This run uses the IHP SG13G2 PDK with a modified .lib file. The gates' delay, capacitance and power values were changed, so the results differ from those of the original IHP SG13G2. The other PDK files (.lef, .gds, wire RC) are unchanged.

<file path="config.mk">
export PLATFORM = ihp-sg13g2
export DESIGN_NAME = jtag_master
export DESIGN_NICKNAME = d
export VERILOG_FILES = /design/src/rtl/jtag_pkg.sv /design/src/rtl/jtag_tck_gen.sv /design/src/rtl/jtag_master.sv
export SDC_FILE = /design/constraint.sdc
export NUM_CORES = 1
export LEC_CHECK = 0
export BUFFER_PORTS_ARGS = -buffer_cell sg13g2_buf_4
export CORE_AREA = 18 18 225 331
export DETAILED_ROUTE_END_ITERATION = 16
export DIE_AREA = 0 0 243 349
export GPL_TIMING_DRIVEN = 0
export LIB_FILES = /design/modified/sg13g2_stdcell_typ_1p20V_25C.lib
export PLACE_DENSITY = 0.56
export SYNTH_ARGS = -nofsm -noshare
export SYNTH_HDL_FRONTEND = slang
export SYNTH_HIERARCHICAL = 1
export SYNTH_SLANG_ARGS = --single-unit
</file>
<file path="constraint.sdc">
create_clock -name clk -period 1.7 [get_ports clk]
set_input_delay 0.34 -clock clk [delete_from_list [all_inputs] [get_ports clk]]
set_output_delay 0.34 -clock clk [all_outputs]
set_load 0.005 [all_outputs]
</file>
<file path="src/rtl/jtag_pkg.sv">
// Shared definitions for the JTAG host controller: op codes, FSM states and
// the fixed TMS walks through the TAP state diagram (all sent LSB first).
package jtag_pkg;

  localparam logic [1:0] OP_RESET = 2'd0;
  localparam logic [1:0] OP_IR    = 2'd1;
  localparam logic [1:0] OP_DR    = 2'd2;
  localparam logic [1:0] OP_IDLE  = 2'd3;

  typedef enum logic [2:0] {
    ST_IDLE,
    ST_PRE,
    ST_SHIFT,
    ST_POST,
    ST_RESP
  } jtag_state_e;

  localparam logic [5:0] RESET_SEQ = 6'b011111;
  localparam logic [3:0] IR_PRE    = 4'b0011;
  localparam logic [2:0] DR_PRE    = 3'b001;
  localparam logic [1:0] POST_SEQ  = 2'b01;

  // Longest prefix: reset walk followed by the IR walk.
  localparam int SEQ_W = 10;

endpackage

</file>
<file path="src/rtl/jtag_tck_gen.sv">
// TCK divider: while run is high TCK toggles every TCK_DIV clk cycles; rise/fall
// strobe in the clk cycle whose closing edge moves TCK high/low.
module jtag_tck_gen
  import jtag_pkg::*;
#(
  parameter int TCK_DIV = 2
) (
  input  logic clk,
  input  logic rst_n,
  input  logic run,
  output logic tck,
  output logic rise,
  output logic fall
);

  localparam int CNT_W = (TCK_DIV > 1) ? $clog2(TCK_DIV) : 1;

  logic [CNT_W-1:0] cnt;
  logic             wrap;

  assign wrap = run && (cnt == CNT_W'(TCK_DIV - 1));
  assign rise = wrap && !tck;
  assign fall = wrap && tck;

  // Dropping run parks TCK low and restarts the half-period count.
  always_ff @(posedge clk or negedge rst_n) begin
    if (!rst_n) begin
      cnt <= '0;
      tck <= 1'b0;
    end else if (!run) begin
      cnt <= '0;
      tck <= 1'b0;
    end else if (wrap) begin
      cnt <= '0;
      tck <= !tck;
    end else begin
      cnt <= cnt + 1'b1;
    end
  end

endmodule

</file>
<file path="src/rtl/jtag_master.sv">
// Host-side JTAG controller: runs one TAP reset / IR scan / DR scan / idle
// command at a time and returns the captured TDO bits. LEN_W must be >= 4.
module jtag_master
  import jtag_pkg::*;
#(
  parameter int DATA_W  = 64,
  parameter int LEN_W   = 7,
  parameter int TCK_DIV = 2
) (
  input  logic              clk,
  input  logic              rst_n,
  input  logic              cmd_valid,
  output logic              cmd_ready,
  input  logic [1:0]        cmd_op,
  input  logic [LEN_W-1:0]  cmd_len,
  input  logic [DATA_W-1:0] cmd_data,
  output logic              rsp_valid,
  input  logic              rsp_ready,
  output logic [DATA_W-1:0] rsp_data,
  output logic              TCK,
  output logic              TMS,
  output logic              TDI,
  input  logic              TDO,
  output jtag_state_e       dbg_state
);

  // Handshakes: a command moves on a clk edge with cmd_valid & cmd_ready high,
  // a response on an edge with rsp_valid & rsp_ready high; valid never drops
  // without its handshake and the payload is held stable while valid is high.

  jtag_state_e       state_q, state_n;
  logic [1:0]        op_q, op_n;
  logic [LEN_W-1:0]  len_q, len_n, cnt_q, cnt_n, len_c, pre_len;
  logic [DATA_W-1:0] data_q, data_n, mask_q, mask_n, rsp_q, rsp_n;
  logic [SEQ_W-1:0]  seq_q, seq_n, pre_seq;
  logic [3:0]        ir_pre;
  logic [2:0]        dr_pre;
  logic              tms_q, tms_n, tdi_q, tdi_n, sync_q, sync_n, alive_q;
  logic              run, tck_rise, tck_fall;

  assign run = (state_q == ST_PRE) || (state_q == ST_SHIFT) || (state_q == ST_POST);

  jtag_tck_gen #(.TCK_DIV(TCK_DIV)) u_tck_gen (
    .clk  (clk),
    .rst_n(rst_n),
    .run  (run),
    .tck  (TCK),
    .rise (tck_rise),
    .fall (tck_fall)
  );

  assign cmd_ready = alive_q && (state_q == ST_IDLE);
  assign rsp_valid = (state_q == ST_RESP);
  assign rsp_data  = rsp_q;
  assign TMS       = tms_q;
  assign TDI       = tdi_q;
  assign dbg_state = state_q;

  always_comb begin
    state_n = state_q;
    op_n    = op_q;
    len_n   = len_q;
    cnt_n   = cnt_q;
    data_n  = data_q;
    mask_n  = mask_q;
    rsp_n   = rsp_q;
    seq_n   = seq_q;
    tms_n   = tms_q;
    tdi_n   = tdi_q;
    sync_n  = sync_q;

    len_c = (cmd_len > LEN_W'(DATA_W)) ? LEN_W'(DATA_W) : cmd_len;

    // A zero-length scan leaves Capture straight for Exit1.
    ir_pre = IR_PRE;
    dr_pre = DR_PRE;
    if (len_c == '0) begin
      ir_pre[3] = 1'b1;
      dr_pre[2] = 1'b1;
    end

    pre_seq = '0;
    pre_len = len_c;
    case (cmd_op)
      OP_RESET: begin
        pre_seq = SEQ_W'(RESET_SEQ);
        pre_len = LEN_W'(6);
      end
      OP_IR: begin
        pre_seq = sync_q ? SEQ_W'(ir_pre) : {ir_pre, RESET_SEQ};
        pre_len = sync_q ? LEN_W'(4) : LEN_W'(10);
      end
      OP_DR: begin
        pre_seq = sync_q ? SEQ_W'(dr_pre) : SEQ_W'({dr_pre, RESET_SEQ});
        pre_len = sync_q ? LEN_W'(3) : LEN_W'(9);
      end
      default: ;
    endcase

    case (state_q)
      ST_IDLE: begin
        if (cmd_valid && cmd_ready) begin
          op_n   = cmd_op;
          len_n  = len_c;
          data_n = cmd_data;
          rsp_n  = '0;
          if (cmd_op == OP_IDLE && len_c == '0) begin
            state_n = ST_RESP;
          end else begin
            state_n = ST_PRE;
            seq_n   = pre_seq;
            cnt_n   = pre_len;
            tms_n   = pre_seq[0];
            tdi_n   = 1'b0;
          end
        end
      end
      ST_PRE: begin
        if (tck_fall) begin
          if (cnt_q == LEN_W'(1)) begin
            if (op_q == OP_IDLE) begin
              state_n = ST_RESP;
            end else if (op_q == OP_RESET || len_q == '0) begin
              // Reset ends in Run-Test/Idle; empty scans go on to Update.
              state_n = (op_q == OP_RESET) ? ST_RESP : ST_POST;
              sync_n  = (op_q == OP_RESET) ? 1'b1 : sync_q;
              seq_n   = SEQ_W'(POST_SEQ);
              cnt_n   = LEN_W'(2);
              tms_n   = (op_q == OP_RESET) ? tms_q : POST_SEQ[0];
            end else begin
              state_n = ST_SHIFT;
              cnt_n   = len_q;
              mask_n  = DATA_W'(1);
              tdi_n   = data_q[0];
              tms_n   = (len_q == LEN_W'(1));
            end
          end else begin
            seq_n = seq_q >> 1;
            cnt_n = cnt_q - 1'b1;
            tms_n = seq_q[1];
          end
        end
      end
      ST_SHIFT: begin
        if (tck_rise && TDO) begin
          rsp_n = rsp_q | mask_q;
        end
        if (tck_fall) begin
          if (cnt_q == LEN_W'(1)) begin
            state_n = ST_POST;
            seq_n   = SEQ_W'(POST_SEQ);
            cnt_n   = LEN_W'(2);
            tms_n   = POST_SEQ[0];
            tdi_n   = 1'b0;
          end else begin
            cnt_n  = cnt_q - 1'b1;
            data_n = data_q >> 1;
            mask_n = mask_q << 1;
            tdi_n  = data_q[1];
            tms_n  = (cnt_q == LEN_W'(2));
          end
        end
      end
      ST_POST: begin
        if (tck_fall) begin
          if (cnt_q == LEN_W'(1)) begin
            state_n = ST_RESP;
            sync_n  = 1'b1;
          end else begin
            seq_n = seq_q >> 1;
            cnt_n = cnt_q - 1'b1;
            tms_n = seq_q[1];
          end
        end
      end
      ST_RESP: begin
        if (rsp_ready) begin
          state_n = ST_IDLE;
        end
      end
      default: state_n = ST_IDLE;
    endcase
  end

  always_ff @(posedge clk or negedge rst_n) begin
    if (!rst_n) begin
      state_q <= ST_IDLE;
      op_q    <= OP_RESET;
      len_q   <= '0;
      cnt_q   <= '0;
      data_q  <= '0;
      mask_q  <= '0;
      rsp_q   <= '0;
      seq_q   <= '0;
      tms_q   <= 1'b1;
      tdi_q   <= 1'b0;
      sync_q  <= 1'b0;
      alive_q <= 1'b0;
    end else begin
      state_q <= state_n;
      op_q    <= op_n;
      len_q   <= len_n;
      cnt_q   <= cnt_n;
      data_q  <= data_n;
      mask_q  <= mask_n;
      rsp_q   <= rsp_n;
      seq_q   <= seq_n;
      tms_q   <= tms_n;
      tdi_q   <= tdi_n;
      sync_q  <= sync_n;
      alive_q <= 1'b1;
    end
  end

endmodule

</file>
<file path="ihp-sg13g2_excerpts/config.mk">
# Excerpt of ihp-sg13g2/config.mk
# A value set with ?= is a default, which the design's own settings replace.
export DONT_USE_CELLS += \
sg13g2_lgcp_1 \
sg13g2_sighold \
sg13g2_slgcp_1 \
sg13g2_dfrbp_2
export MIN_ROUTING_LAYER    ?= Metal2
export MAX_ROUTING_LAYER    ?= Metal5
</file>
<file path="ihp-sg13g2_excerpts/tech.lef">
# Excerpt of ihp-sg13g2/lef/sg13g2_tech.lef
LAYER Metal1
  TYPE ROUTING ;
  DIRECTION HORIZONTAL ;
  PITCH 0.42 ;
  WIDTH 0.16 ;
END Metal1
LAYER Metal2
  TYPE ROUTING ;
  DIRECTION VERTICAL ;
  PITCH 0.48 ;
  WIDTH 0.20 ;
END Metal2
LAYER Metal3
  TYPE ROUTING ;
  DIRECTION HORIZONTAL ;
  PITCH 0.42 ;
  WIDTH 0.20 ;
END Metal3
LAYER Metal4
  TYPE ROUTING ;
  DIRECTION VERTICAL ;
  PITCH 0.48 ;
  WIDTH 0.20 ;
END Metal4
LAYER Metal5
  TYPE ROUTING ;
  DIRECTION HORIZONTAL ;
  PITCH 0.42 ;
  WIDTH 0.20 ;
END Metal5
# Excerpt of ihp-sg13g2/lef/sg13g2_stdcell.lef
SITE CoreSite
  CLASS CORE ;
  SIZE 0.48 BY 3.78 ;
END CoreSite
</file>
<file path="ihp-sg13g2_excerpts/setRC.tcl">
# Excerpt of ihp-sg13g2/setRC.tcl
# Resistance in kohm and capacitance in pF, per um of wire. Final timing uses extracted values instead.
set_layer_rc -layer Metal2 -resistance 2.53519E-03 -capacitance 1.69121E-04
set_layer_rc -layer Metal3 -resistance 1.54329E-03 -capacitance 1.82832E-04
set_layer_rc -layer Metal4 -resistance 6.31424E-04 -capacitance 1.66454E-04
set_layer_rc -layer Metal5 -resistance 6.84051E-04 -capacitance 8.57431E-05
set_wire_rc -signal -resistance 2.07259E-03 -capacitance 1.73072E-04
set_wire_rc -clock -resistance 2.48603E-03 -capacitance 1.44812E-04
</file>
<file path="ihp-sg13g2_excerpts/modified/cells.lib">
/* modified .lib: these are not the original PDK's values */
/* Excerpt of the modified library that the flow read. Cells: for some kinds of gate, the type with
   the most total area after synthesis. It also covers part of the worst setup path after layout.
   Some of that path's arcs have their delay table, with only the index points near the path's slews
   and loads. Of an arc's conditions, only those that set its delay on the path are kept. Further
   tables are examples, with their first few index points only. Everything else is left out. */
/* /design/modified/sg13g2_stdcell_typ_1p20V_25C.lib (modified) */
library (sg13g2_stdcell_typ_1p20V_25C) {
  delay_model : table_lookup;
  capacitive_load_unit (1,pf);
  leakage_power_unit : "1pW";
  time_unit : "1ns";
  voltage_unit : "1V";
  nom_voltage : 1.2;
  power_lut_template (POWER_7x7ds1) {
    variable_1 : input_transition_time;
    variable_2 : total_output_net_capacitance;
  }
  lu_table_template (TIMING_DELAY_7x7ds1) {
    variable_1 : input_net_transition;
    variable_2 : total_output_net_capacitance;
  }
  power_lut_template (passive_POWER_7x1ds1) {
    variable_1 : input_transition_time;
  }
  cell (sg13g2_a21oi_1) {
    area : 9.072;
    cell_leakage_power : 119.056;
    pin (Y) {
      direction : "output";
      function : "!((A1*A2)+B1)";
      max_capacitance : 0.3;
      timing () {
        related_pin : "A1";
        timing_sense : negative_unate;
        timing_type : combinational;
        cell_rise (TIMING_DELAY_7x7ds1) {
          index_1 ("0.0186, 0.0966, 0.174");
          index_2 ("0.001, 0.0234");
          values ( \
            "0.0370591, 0.141175", \
            "0.0573918, 0.166818", \
            "0.0685219, 0.188377" \
          );
        }
      }
    }
    pin (A1) {
      direction : "input";
      capacitance : 0.00409893;
      rise_capacitance : 0.00406085;
      fall_capacitance : 0.00413701;
    }
    pin (A2) {
      direction : "input";
      capacitance : 0.00414731;
      rise_capacitance : 0.00421032;
      fall_capacitance : 0.0040843;
    }
    pin (B1) {
      direction : "input";
      capacitance : 0.00391447;
      rise_capacitance : 0.00401037;
      fall_capacitance : 0.00381859;
    }
  }
  cell (sg13g2_and2_1) {
    area : 9.072;
    cell_leakage_power : 123.849;
    pin (X) {
      direction : "output";
      function : "(A*B)";
      max_capacitance : 0.3;
      internal_power () {
        related_pin : "B";
        rise_power (POWER_7x7ds1) {
          index_1 ("0.0186, 0.0966, 0.174");
          index_2 ("0.001, 0.0234, 0.039");
          values ( \
            "0.0121578, 0.012784, 0.0127876", \
            "0.0117742, 0.0123348, 0.0124847", \
            "0.0117044, 0.0121716, 0.0122257" \
          );
        }
      }
    }
    pin (A) {
      direction : "input";
      capacitance : 0.00251713;
      rise_capacitance : 0.00251893;
      fall_capacitance : 0.00251533;
    }
    pin (B) {
      direction : "input";
      capacitance : 0.00251076;
      rise_capacitance : 0.0025636;
      fall_capacitance : 0.00245791;
    }
  }
  cell (sg13g2_and3_2) {
    area : 12.7008;
    pin (X) {
      direction : "output";
      function : "(A*B*C)";
      max_capacitance : 0.6;
      timing () {
        related_pin : "A";
        timing_sense : positive_unate;
        timing_type : combinational;
        cell_rise (TIMING_DELAY_7x7ds1) {
          index_1 ("0.0186, 0.0966, 0.174");
          index_2 ("0.001, 0.0468");
          values ( \
            "0.117662, 0.210671", \
            "0.15402, 0.24773", \
            "0.182856, 0.278207" \
          );
        }
      }
    }
    pin (A) {
      direction : "input";
      capacitance : 0.00252892;
      rise_capacitance : 0.00252522;
      fall_capacitance : 0.00253261;
    }
    pin (B) {
      direction : "input";
      capacitance : 0.00249872;
      rise_capacitance : 0.00254512;
      fall_capacitance : 0.00245232;
    }
    pin (C) {
      direction : "input";
      capacitance : 0.00250256;
      rise_capacitance : 0.0025601;
      fall_capacitance : 0.00244502;
    }
  }
  cell (sg13g2_buf_4) {
    area : 14.5152;
    cell_leakage_power : 229.401;
    pin (X) {
      direction : "output";
      function : "A";
      max_capacitance : 1.2;
    }
    pin (A) {
      direction : "input";
      capacitance : 0.00525705;
      rise_capacitance : 0.00548006;
      fall_capacitance : 0.00503406;
    }
  }
  cell (sg13g2_buf_8) {
    area : 23.5872;
    pin (X) {
      direction : "output";
      function : "A";
      max_capacitance : 2.4;
      timing () {
        related_pin : "A";
        timing_sense : positive_unate;
        timing_type : combinational;
        cell_rise (TIMING_DELAY_7x7ds1) {
          index_1 ("0.0186, 0.0966, 0.174");
          index_2 ("0.001, 0.1872");
          values ( \
            "0.0340809, 0.0785137", \
            "0.0571439, 0.102294", \
            "0.0721484, 0.118496" \
          );
        }
      }
    }
    pin (A) {
      direction : "input";
      capacitance : 0.0121634;
      rise_capacitance : 0.0123666;
      fall_capacitance : 0.0119603;
    }
  }
  cell (sg13g2_dfrbpq_1) {
    area : 48.9888;
    cell_leakage_power : 413.518;
    pin (Q) {
      direction : "output";
      function : "IQ";
      max_capacitance : 0.3;
    }
    pin (CLK) {
      direction : "input";
      capacitance : 0.00296356;
      rise_capacitance : 0.0031772;
      fall_capacitance : 0.0027143;
      internal_power () {
        rise_power (passive_POWER_7x1ds1) {
          index_1 ("0.0186, 0.0966");
          values ( \
            "0.0197738, 0.0190823" \
          );
        }
      }
    }
    pin (D) {
      direction : "input";
      capacitance : 0.00151899;
      rise_capacitance : 0.0015082;
      fall_capacitance : 0.0015298;
    }
    pin (RESET_B) {
      direction : "input";
      capacitance : 0.00544273;
      rise_capacitance : 0.00545335;
      fall_capacitance : 0.00543387;
    }
    ff (IQ,IQN) {
      clear : "RESET_B'";
      clocked_on : "CLK";
      next_state : "D";
    }
  }
  cell (sg13g2_dfrbpq_2) {
    area : 50.8032;
    pin (Q) {
      direction : "output";
      function : "IQ";
      max_capacitance : 0.6;
      timing () {
        related_pin : "CLK";
        timing_sense : non_unate;
        timing_type : rising_edge;
        cell_rise (TIMING_DELAY_7x7ds1) {
          index_1 ("0.0186, 0.0966");
          index_2 ("0.001, 0.0468");
          values ( \
            "0.135658, 0.193788", \
            "0.166073, 0.224196" \
          );
        }
      }
    }
    pin (CLK) {
      direction : "input";
      capacitance : 0.00297359;
      rise_capacitance : 0.0031876;
      fall_capacitance : 0.00272391;
    }
    pin (D) {
      direction : "input";
      capacitance : 0.00152291;
      rise_capacitance : 0.00151226;
      fall_capacitance : 0.00153357;
    }
    pin (RESET_B) {
      direction : "input";
      capacitance : 0.00548987;
      rise_capacitance : 0.00550096;
      fall_capacitance : 0.00548064;
    }
    ff (IQ,IQN) {
      clear : "RESET_B'";
      clocked_on : "CLK";
      next_state : "D";
    }
  }
  cell (sg13g2_inv_1) {
    area : 5.4432;
    cell_leakage_power : 35.2818;
    pin (Y) {
      direction : "output";
      function : "!(A)";
      max_capacitance : 0.3;
    }
    pin (A) {
      direction : "input";
      capacitance : 0.00278143;
      rise_capacitance : 0.00283162;
      fall_capacitance : 0.00273124;
    }
  }
  cell (sg13g2_inv_8) {
    area : 18.144;
    pin (Y) {
      direction : "output";
      function : "!(A)";
      max_capacitance : 2.4;
      timing () {
        related_pin : "A";
        timing_sense : negative_unate;
        timing_type : combinational;
        cell_rise (TIMING_DELAY_7x7ds1) {
          index_1 ("0.0186, 0.0966");
          index_2 ("0.001, 0.1872");
          values ( \
            "0.0143719, 0.0744726", \
            "0.0264436, 0.111773" \
          );
        }
      }
    }
    pin (A) {
      direction : "input";
      capacitance : 0.0217772;
      rise_capacitance : 0.0221665;
      fall_capacitance : 0.0213878;
    }
  }
  cell (sg13g2_mux2_1) {
    area : 18.144;
    cell_leakage_power : 209.388;
    pin (X) {
      direction : "output";
      function : "(!S*A0)+(S*A1)";
      max_capacitance : 0.3;
      timing () {
        related_pin : "S";
        timing_sense : negative_unate;
        timing_type : combinational;
        when : "(A0 * !A1)";
        cell_fall (TIMING_DELAY_7x7ds1) {
          index_1 ("0.0186, 0.0966, 0.174");
          index_2 ("0.001, 0.0234");
          values ( \
            "0.0831642, 0.12281", \
            "0.103195, 0.142798", \
            "0.11596, 0.155492" \
          );
        }
      }
      internal_power () {
        related_pin : "S";
        rise_power (POWER_7x7ds1) {
          index_1 ("0.0186, 0.0966");
          index_2 ("0.001, 0.0234, 0.039");
          values ( \
            "0.0127075, 0.0132403, 0.0132788", \
            "0.0125796, 0.0130854, 0.0131672" \
          );
        }
      }
    }
    pin (A0) {
      direction : "input";
      capacitance : 0.00383716;
      rise_capacitance : 0.00389575;
      fall_capacitance : 0.00377855;
    }
    pin (A1) {
      direction : "input";
      capacitance : 0.00398076;
      rise_capacitance : 0.00403912;
      fall_capacitance : 0.0039224;
    }
    pin (S) {
      direction : "input";
      capacitance : 0.00696943;
      rise_capacitance : 0.00703329;
      fall_capacitance : 0.00690556;
    }
  }
  cell (sg13g2_nand2_1) {
    area : 7.2576;
    cell_leakage_power : 64.9965;
    pin (Y) {
      direction : "output";
      function : "!(A*B)";
      max_capacitance : 0.3;
    }
    pin (A) {
      direction : "input";
      capacitance : 0.00337654;
      rise_capacitance : 0.00342534;
      fall_capacitance : 0.00332774;
    }
    pin (B) {
      direction : "input";
      capacitance : 0.0034844;
      rise_capacitance : 0.00362236;
      fall_capacitance : 0.00334643;
    }
  }
  cell (sg13g2_nand2_2) {
    area : 10.8864;
    pin (Y) {
      direction : "output";
      function : "!(A*B)";
      max_capacitance : 0.6;
      timing () {
        related_pin : "B";
        timing_sense : negative_unate;
        timing_type : combinational;
        cell_fall (TIMING_DELAY_7x7ds1) {
          index_1 ("0.0186, 0.0966");
          index_2 ("0.001, 0.0468");
          values ( \
            "0.0281734, 0.111875", \
            "0.0481786, 0.142929" \
          );
        }
      }
    }
    pin (A) {
      direction : "input";
      capacitance : 0.0065422;
      rise_capacitance : 0.00665054;
      fall_capacitance : 0.00643387;
    }
    pin (B) {
      direction : "input";
      capacitance : 0.00668436;
      rise_capacitance : 0.0069642;
      fall_capacitance : 0.00640452;
    }
  }
  cell (sg13g2_nor2_1) {
    area : 7.2576;
    cell_leakage_power : 53.9003;
    pin (Y) {
      direction : "output";
      function : "!(A+B)";
      max_capacitance : 0.3;
    }
    pin (A) {
      direction : "input";
      capacitance : 0.00328393;
      rise_capacitance : 0.00325315;
      fall_capacitance : 0.00331471;
    }
    pin (B) {
      direction : "input";
      capacitance : 0.00315258;
      rise_capacitance : 0.00323219;
      fall_capacitance : 0.00307297;
    }
  }
  cell (sg13g2_nor4_1) {
    area : 10.8864;
    pin (Y) {
      direction : "output";
      function : "!(A+B+C+D)";
      max_capacitance : 0.3;
      timing () {
        related_pin : "A";
        timing_sense : negative_unate;
        timing_type : combinational;
        cell_rise (TIMING_DELAY_7x7ds1) {
          index_1 ("0.0186, 0.0966");
          index_2 ("0.001, 0.0234, 0.039");
          values ( \
            "0.0648872, 0.214257, 0.316943", \
            "0.0790502, 0.228857, 0.331803" \
          );
        }
      }
    }
    pin (A) {
      direction : "input";
      capacitance : 0.00322569;
      rise_capacitance : 0.00318859;
      fall_capacitance : 0.00326278;
    }
    pin (B) {
      direction : "input";
      capacitance : 0.00324324;
      rise_capacitance : 0.00323338;
      fall_capacitance : 0.00325309;
    }
    pin (C) {
      direction : "input";
      capacitance : 0.00321012;
      rise_capacitance : 0.00322506;
      fall_capacitance : 0.00319516;
    }
    pin (D) {
      direction : "input";
      capacitance : 0.0030592;
      rise_capacitance : 0.00315842;
      fall_capacitance : 0.00295999;
    }
  }
  cell (sg13g2_o21ai_1) {
    area : 9.072;
    cell_leakage_power : 126.64;
    pin (Y) {
      direction : "output";
      function : "!((A1+A2)*B1)";
      max_capacitance : 0.3;
      timing () {
        related_pin : "B1";
        timing_sense : negative_unate;
        timing_type : combinational;
        when : "(!A1 * A2)";
        cell_rise (TIMING_DELAY_7x7ds1) {
          index_1 ("0.0186, 0.0966, 0.174");
          index_2 ("0.001, 0.0234, 0.039");
          values ( \
            "0.0193964, 0.0768586, 0.115552", \
            "0.0369941, 0.108969, 0.148504", \
            "0.0462591, 0.135753, 0.178526" \
          );
        }
      }
    }
    pin (A1) {
      direction : "input";
      capacitance : 0.0043493;
      rise_capacitance : 0.00446879;
      fall_capacitance : 0.00422981;
    }
    pin (A2) {
      direction : "input";
      capacitance : 0.00430937;
      rise_capacitance : 0.00455053;
      fall_capacitance : 0.00406822;
    }
    pin (B1) {
      direction : "input";
      capacitance : 0.00414042;
      rise_capacitance : 0.00425651;
      fall_capacitance : 0.00402434;
    }
  }
  cell (sg13g2_or2_1) {
    area : 9.072;
    cell_leakage_power : 105.703;
    pin (X) {
      direction : "output";
      function : "(A+B)";
      max_capacitance : 0.3;
      timing () {
        related_pin : "B";
        timing_sense : positive_unate;
        timing_type : combinational;
        cell_rise (TIMING_DELAY_7x7ds1) {
          index_1 ("0.0186, 0.0966");
          index_2 ("0.001, 0.0234, 0.039");
          values ( \
            "0.0344459, 0.0777586, 0.106353", \
            "0.0570006, 0.100773, 0.129465" \
          );
        }
      }
    }
    pin (A) {
      direction : "input";
      capacitance : 0.00246875;
      rise_capacitance : 0.0024593;
      fall_capacitance : 0.00247819;
    }
    pin (B) {
      direction : "input";
      capacitance : 0.00229712;
      rise_capacitance : 0.00234896;
      fall_capacitance : 0.00224527;
    }
  }
  cell (sg13g2_tiehi) {
    area : 7.2576;
    cell_leakage_power : 36.001;
    pin (L_HI) {
      direction : "output";
      function : "1";
    }
  }
  cell (sg13g2_xor2_1) {
    area : 14.5152;
    cell_leakage_power : 109.042;
    pin (X) {
      direction : "output";
      function : "(A^B)";
      max_capacitance : 0.3;
      timing () {
        related_pin : "A";
        timing_sense : non_unate;
        timing_type : combinational;
        cell_rise (TIMING_DELAY_7x7ds1) {
          index_1 ("0.0186, 0.0966, 0.174");
          index_2 ("0.001, 0.0234, 0.039");
          values ( \
            "0.0405211, 0.13156, 0.193913", \
            "0.0602643, 0.154399, 0.216955", \
            "0.0723465, 0.173625, 0.236704" \
          );
        }
      }
    }
    pin (A) {
      direction : "input";
      capacitance : 0.00718159;
      rise_capacitance : 0.00726706;
      fall_capacitance : 0.0070961;
    }
    pin (B) {
      direction : "input";
      capacitance : 0.00641951;
      rise_capacitance : 0.00652096;
      fall_capacitance : 0.00631806;
    }
  }
}
</file>
The following results are with the modified .lib, not the original.
Cells and area after synthesis, for the excerpt's cell types

Instances and area:

| cell             | count | total area (um^2) |
|---|---|---|
| dfrbpq_1         | 226   | 11,071.5 |
| mux2_1           | 205   | 3,719.5 |
| and2_1           | 73    | 662.3 |
| a21oi_1          | 61    | 553.4 |
| nor2_1           | 61    | 442.7 |
| o21ai_1          | 31    | 281.2 |
| buf_4            | 18    | 261.3 |
| nand2_1          | 24    | 174.2 |
| buf_8            | 7     | 165.1 |
| inv_1            | 25    | 136.1 |
| nor4_1           | 7     | 76.2 |
| xor2_1           | 5     | 72.6 |
| or2_1            | 5     | 45.4 |
| inv_8            | 1     | 18.1 |
| and3_2           | 1     | 12.7 |
| nand2_2          | 1     | 10.9 |
| tiehi            | 1     | 7.3 |
| other types (20) | 130   | 1,380.1 |
| all cells        | 882   | 19,090.5 |

Worst setup path after layout, arc by arc

Loads are pin plus wire capacitance. Wire resistance can move a delay away from a plain table lookup.

Path type: register to register
Launch clock arrival: 0.1600 ns

Arc by arc:

| cell     | pins   | edges      | input wire delay (ns) | input transition (ns) | fanout | load (pF) | arc delay (ns) |
|---|---|---|---|---|---|---|---|
| dfrbpq_2 | CLK->Q | rise->rise | 0.0000                | 0.0145                | 2      | 0.0327    | 0.1741 |
| buf_16   | A->X   | rise->rise | 0.0003                | 0.0624                | 3      | 0.0168    | 0.0490 |
| buf_2    | A->X   | rise->rise | 0.0002                | 0.0124                | 8      | 0.0379    | 0.0664 |
| or2_1    | B->X   | rise->rise | 0.0002                | 0.0524                | 1      | 0.0127    | 0.0669 |
| buf_8    | A->X   | rise->rise | 0.0001                | 0.0411                | 3      | 0.0271    | 0.0468 |
| buf_2    | A->X   | rise->rise | 0.0007                | 0.0166                | 8      | 0.0498    | 0.0783 |
| nand2_2  | B->Y   | rise->fall | 0.0014                | 0.0660                | 2      | 0.0284    | 0.0942 |
| inv_8    | A->Y   | fall->rise | 0.0004                | 0.0827                | 2      | 0.0224    | 0.0335 |
| buf_1    | A->X   | rise->rise | 0.0006                | 0.0260                | 4      | 0.0147    | 0.0567 |
| and3_2   | A->X   | rise->rise | 0.0002                | 0.0414                | 3      | 0.0202    | 0.1672 |
| o21ai_1  | B1->Y  | rise->fall | 0.0004                | 0.0684                | 1      | 0.0052    | 0.0472 |
| o21ai_1  | B1->Y  | fall->rise | 0.0000                | 0.0466                | 1      | 0.0048    | 0.0364 |
| nand3_1  | C->Y   | rise->fall | 0.0000                | 0.0685                | 1      | 0.0046    | 0.0804 |
| buf_2    | A->X   | fall->fall | 0.0000                | 0.0665                | 8      | 0.0494    | 0.0896 |
| nor4_1   | A->Y   | fall->rise | 0.0009                | 0.0519                | 1      | 0.0061    | 0.1052 |
| buf_2    | A->X   | rise->rise | 0.0001                | 0.0901                | 2      | 0.0188    | 0.0718 |
| buf_2    | A->X   | rise->rise | 0.0002                | 0.0305                | 8      | 0.0681    | 0.0980 |
| mux2_1   | S->X   | rise->fall | 0.0016                | 0.0881                | 1      | 0.0048    | 0.1077 |

Arrival: 1.6366 ns
Required time: 1.7696 ns
Path slack: 0.1331 ns

The following results are with the modified .lib, not the original.
==> qor.txt <==
post-synthesis compound-gate area fraction - 0.0707
CTS sink count - 226
Unique masters post-synth - 37
clock power share - 0.245
n_diodes - 0
Leak - 1720 nW
Rows - 82
Slew Limit Headroom - 0.874
post-synthesis simple-gate area fraction - 0.101
RSZ-0062 raised after global routing - false
Max clock buf depth - 3
GRT Residual Overflow - 0
initial DRC count - 328
Hold Path Class - register to register
sequential share of the synthesized area - 0.580
vias per cell - 6.13
Gate power share - 0.174
first-pass GRT wire length - 60.7 mm
Detail Route Antenna Nets - 0
mux contribution to synthesized area - 0.195
sequential power share - 0.581
dpl hpwl - 30.9 mm
Total GRT Usage - 0.0629
fraction of layout cells with a size suffix above 1 - 0.210
Clock transition at path regs - 0.02 ns
Die Wd - 243 um
Die Span Y - 349 um
crit path max-delay cell type - dfrbpq_2
I/O Buffers - 148
maximum clock frequency - 638 MHz
Mapped Avg Cell Area - 21.6 um^2
H-tree Lvls - 3
R2R depth - 17
Largest delay share family, worst path - buffers and inverters
Critical path buffers and inverters - 9
Max FO, Critical Path - 8
WP data required - 1.77 ns
most frequent cells in the layout - dfrbpq_1, mux2_1, buf_4, buf_1, and2_1
# hold bufs at CTS - 0
worst skew pair latency - 0.16 ns
endpoints failing hold - 0
commonest non-fill, non-tap cell in the layout - dfrbpq_1
max-fanout violation count - 0
synthesized area - 0.0191 mm^2
Synth Net Count - 960
min Tclk post-route - 1.57 ns
Worst setup EP type - register
gpl congestion - 0.490
Layout Nets - 1247
number of max-cap violations - 0
initial antenna violation count - 0
synthesis warning total - 4
TritonCTS buffer count - 38
routed wire length - 39.8 mm
WL/cell - 34.0 um
sw power - 4.50 mW
Worst VDD drop - 9.87 mV
Residual DRC - 0
Syn Inst Count - 882
Pins Over Slew Limit - 0
crit-path most repeated cell - buf_2
critical path depth in cells - 17
root buf cell - buf_16
ys flop type - dfrbpq_1
final worst slack - 0.133 ns
Tapcells - 0
Sw Share - 0.161
Synth Register Bits - 226
CP Data Arrival Time - 1.64 ns
cell area power density - 1170 mW/mm^2
WS Path Type - register to register
vias in the first global route - 7868
main combinational cell family by area after synthesis - multiplexers
Final period util - 0.922
worst slew pin tran - 0.316 ns
status - finished clean
CTS tree - built
Startpoint Class - register
largest net degree at the start of global routing - 9
Internal Power - 23.4 mW
I/O pin count - 150
clk_skew - 0.00398 ns
Hold Crit Depth - 1
vias - 7174
CP cell instances - buf_16 > buf_2 > or2_1 > buf_8 > buf_2 > nand2_2 > inv_8 > buf_1 > and3_2 > o21ai_1 > o21ai_1 > nand3_1 > buf_2 > nor4_1 > buf_2 > buf_2 > mux2_1
Area Growth Syn to Fin - 25.0%
die area - 0.0848 mm^2
CORE AREA - 0.0640 mm^2
DP Worst Slack - -0.358 ns
Initial Utilization - 0.298
final setup vio count - 0
XOR/XNOR Fraction of Synth Area - 0.00608
CP max stage delay - 0.17 ns
Fill cells - 3912
post-layout power - 27.9 mW
Initial DRT Pass Iterations - 4
==> per-layer routing <==
metal	routed length, um	GRT usage
Metal2	22900	0.166
Metal3	16300	0.0924
Metal4	630	0.000455
Metal5	0	0
==> final timing paths <==
path | end | slack, ns | startpoint
min reg2reg | u_tck_gen/cnt$_DFF_PN0_ | 0.22 | u_tck_gen/cnt$_DFF_PN0_
max | seq_q[5]$_DFFE_PN0P_ | 0.13 | dbg_state[0]$_DFFE_PN0P_
min | u_tck_gen/cnt$_DFF_PN0_ | 0.22 | u_tck_gen/cnt$_DFF_PN0_
max in group asynchronous | data_q[29]$_DFFE_PN0P_ | 0.63 | rst_n
max reg2reg | seq_q[5]$_DFFE_PN0P_ | 0.13 | dbg_state[0]$_DFFE_PN0P_
min in group asynchronous | rsp_data[18]$_DFFE_PN0P_ | 0.55 | rst_n
==> repair_timing <==
action / 4_1_cts / 5_1_grt
setup buffers: 1 / 3
cloned: 0 / 0
gates resized for setup: 13 / 2
endpoints found under the setup margin: 167 / 107
pin swaps: 1 / 1
==> cells by family after synthesis <==
family,count (synthesis)
AND/OR/NAND/NOR,222
buffers and inverters,87
AO/OA/AOI/OAI,133
flip-flops,226
multiplexers,205
other,1
XOR/XNOR,8
==> Yosys cell counts, types with 7 or more instances <==
cell / number / area [um^2]
o21ai_1: 31 / 281
a21oi_1: 61 / 553
a22oi_1: 17 / 184
nor3_1: 9 / 81.6
nor2b_1: 7 / 63.5
buf_4: 18 / 261
inv_1: 25 / 136
buf_8: 7 / 165
dfrbpq_1: 226 / 11100
a21o_1: 10 / 127
a221oi_1: 13 / 189
mux2_1: 205 / 3720
buf_2: 7 / 63.5
nor2_1: 61 / 443
nand2_1: 24 / 174
nand3_1: 10 / 90.7
nor4_1: 7 / 76.2
and2_1: 73 / 662
nand2b_1: 11 / 99.8
buf_1: 28 / 203
==> power groups by stage <==
stage / clock, mW / sequential, mW / combinational [mW]
finish: 6.85 / 16.2 / 4.85
global route: 7.15 / 16.3 / 5.23
CTS: 6.93 / 16.2 / 4.88
detailed placement: 0 / 16.3 / 4.85
global placement: 0 / 16.3 / 4.53
floorplan: 0 / 16.1 / 3.63
==> state kept, by name (all words and copies together) (netlist names) <==
name,cells
rsp_data,64
u_tck_gen/tck,1
alive_q,1
dbg_state,3
TDI,1
u_tck_gen/cnt,1
len_q,7
mask_q,64
sync_q,1
cnt_q,7
seq_q,9
data_q,64
TMS,1
op_q,2
==> layout make-up <==
cell class / count / area (um^2) / share of cell area
repair buffers: 247 / 2900 / 0.121
multi-input cells: 568 / 7120 / 0.298
clock buffers: 41 / 1860 / 0.0779
clock inverters: 1 / 18.1 / 0.000760
plain buffers: 61 / 738 / 0.0309
tie cells: 1 / 7.26 / 0.000304
inverters: 26 / 154 / 0.00646
flip-flops and latches: 226 / 11100 / 0.464
==> per-stage QoR <==
stage | util | cell area (um^2) | hold slack, ns | TNS, ns | cells
2_1_floorplan | - | 19100 | 0.205 | 0 | 882
3_3_place_gp | 0.332 | 21200 | 0.215 | 0 | 1030
3_5_place_dp | 0.343 | 21900 | 0.218 | -31.95 | 1125
4_1_cts | 0.373 | 23800 | 0.221 | 0 | 1168
5_1_grt | 0.373 | 23900 | 0.230 | 0 | 1171
6_report | 0.373 | 23900 | 0.219 | 0 | 1171
(Power assumes the default switching activity.)
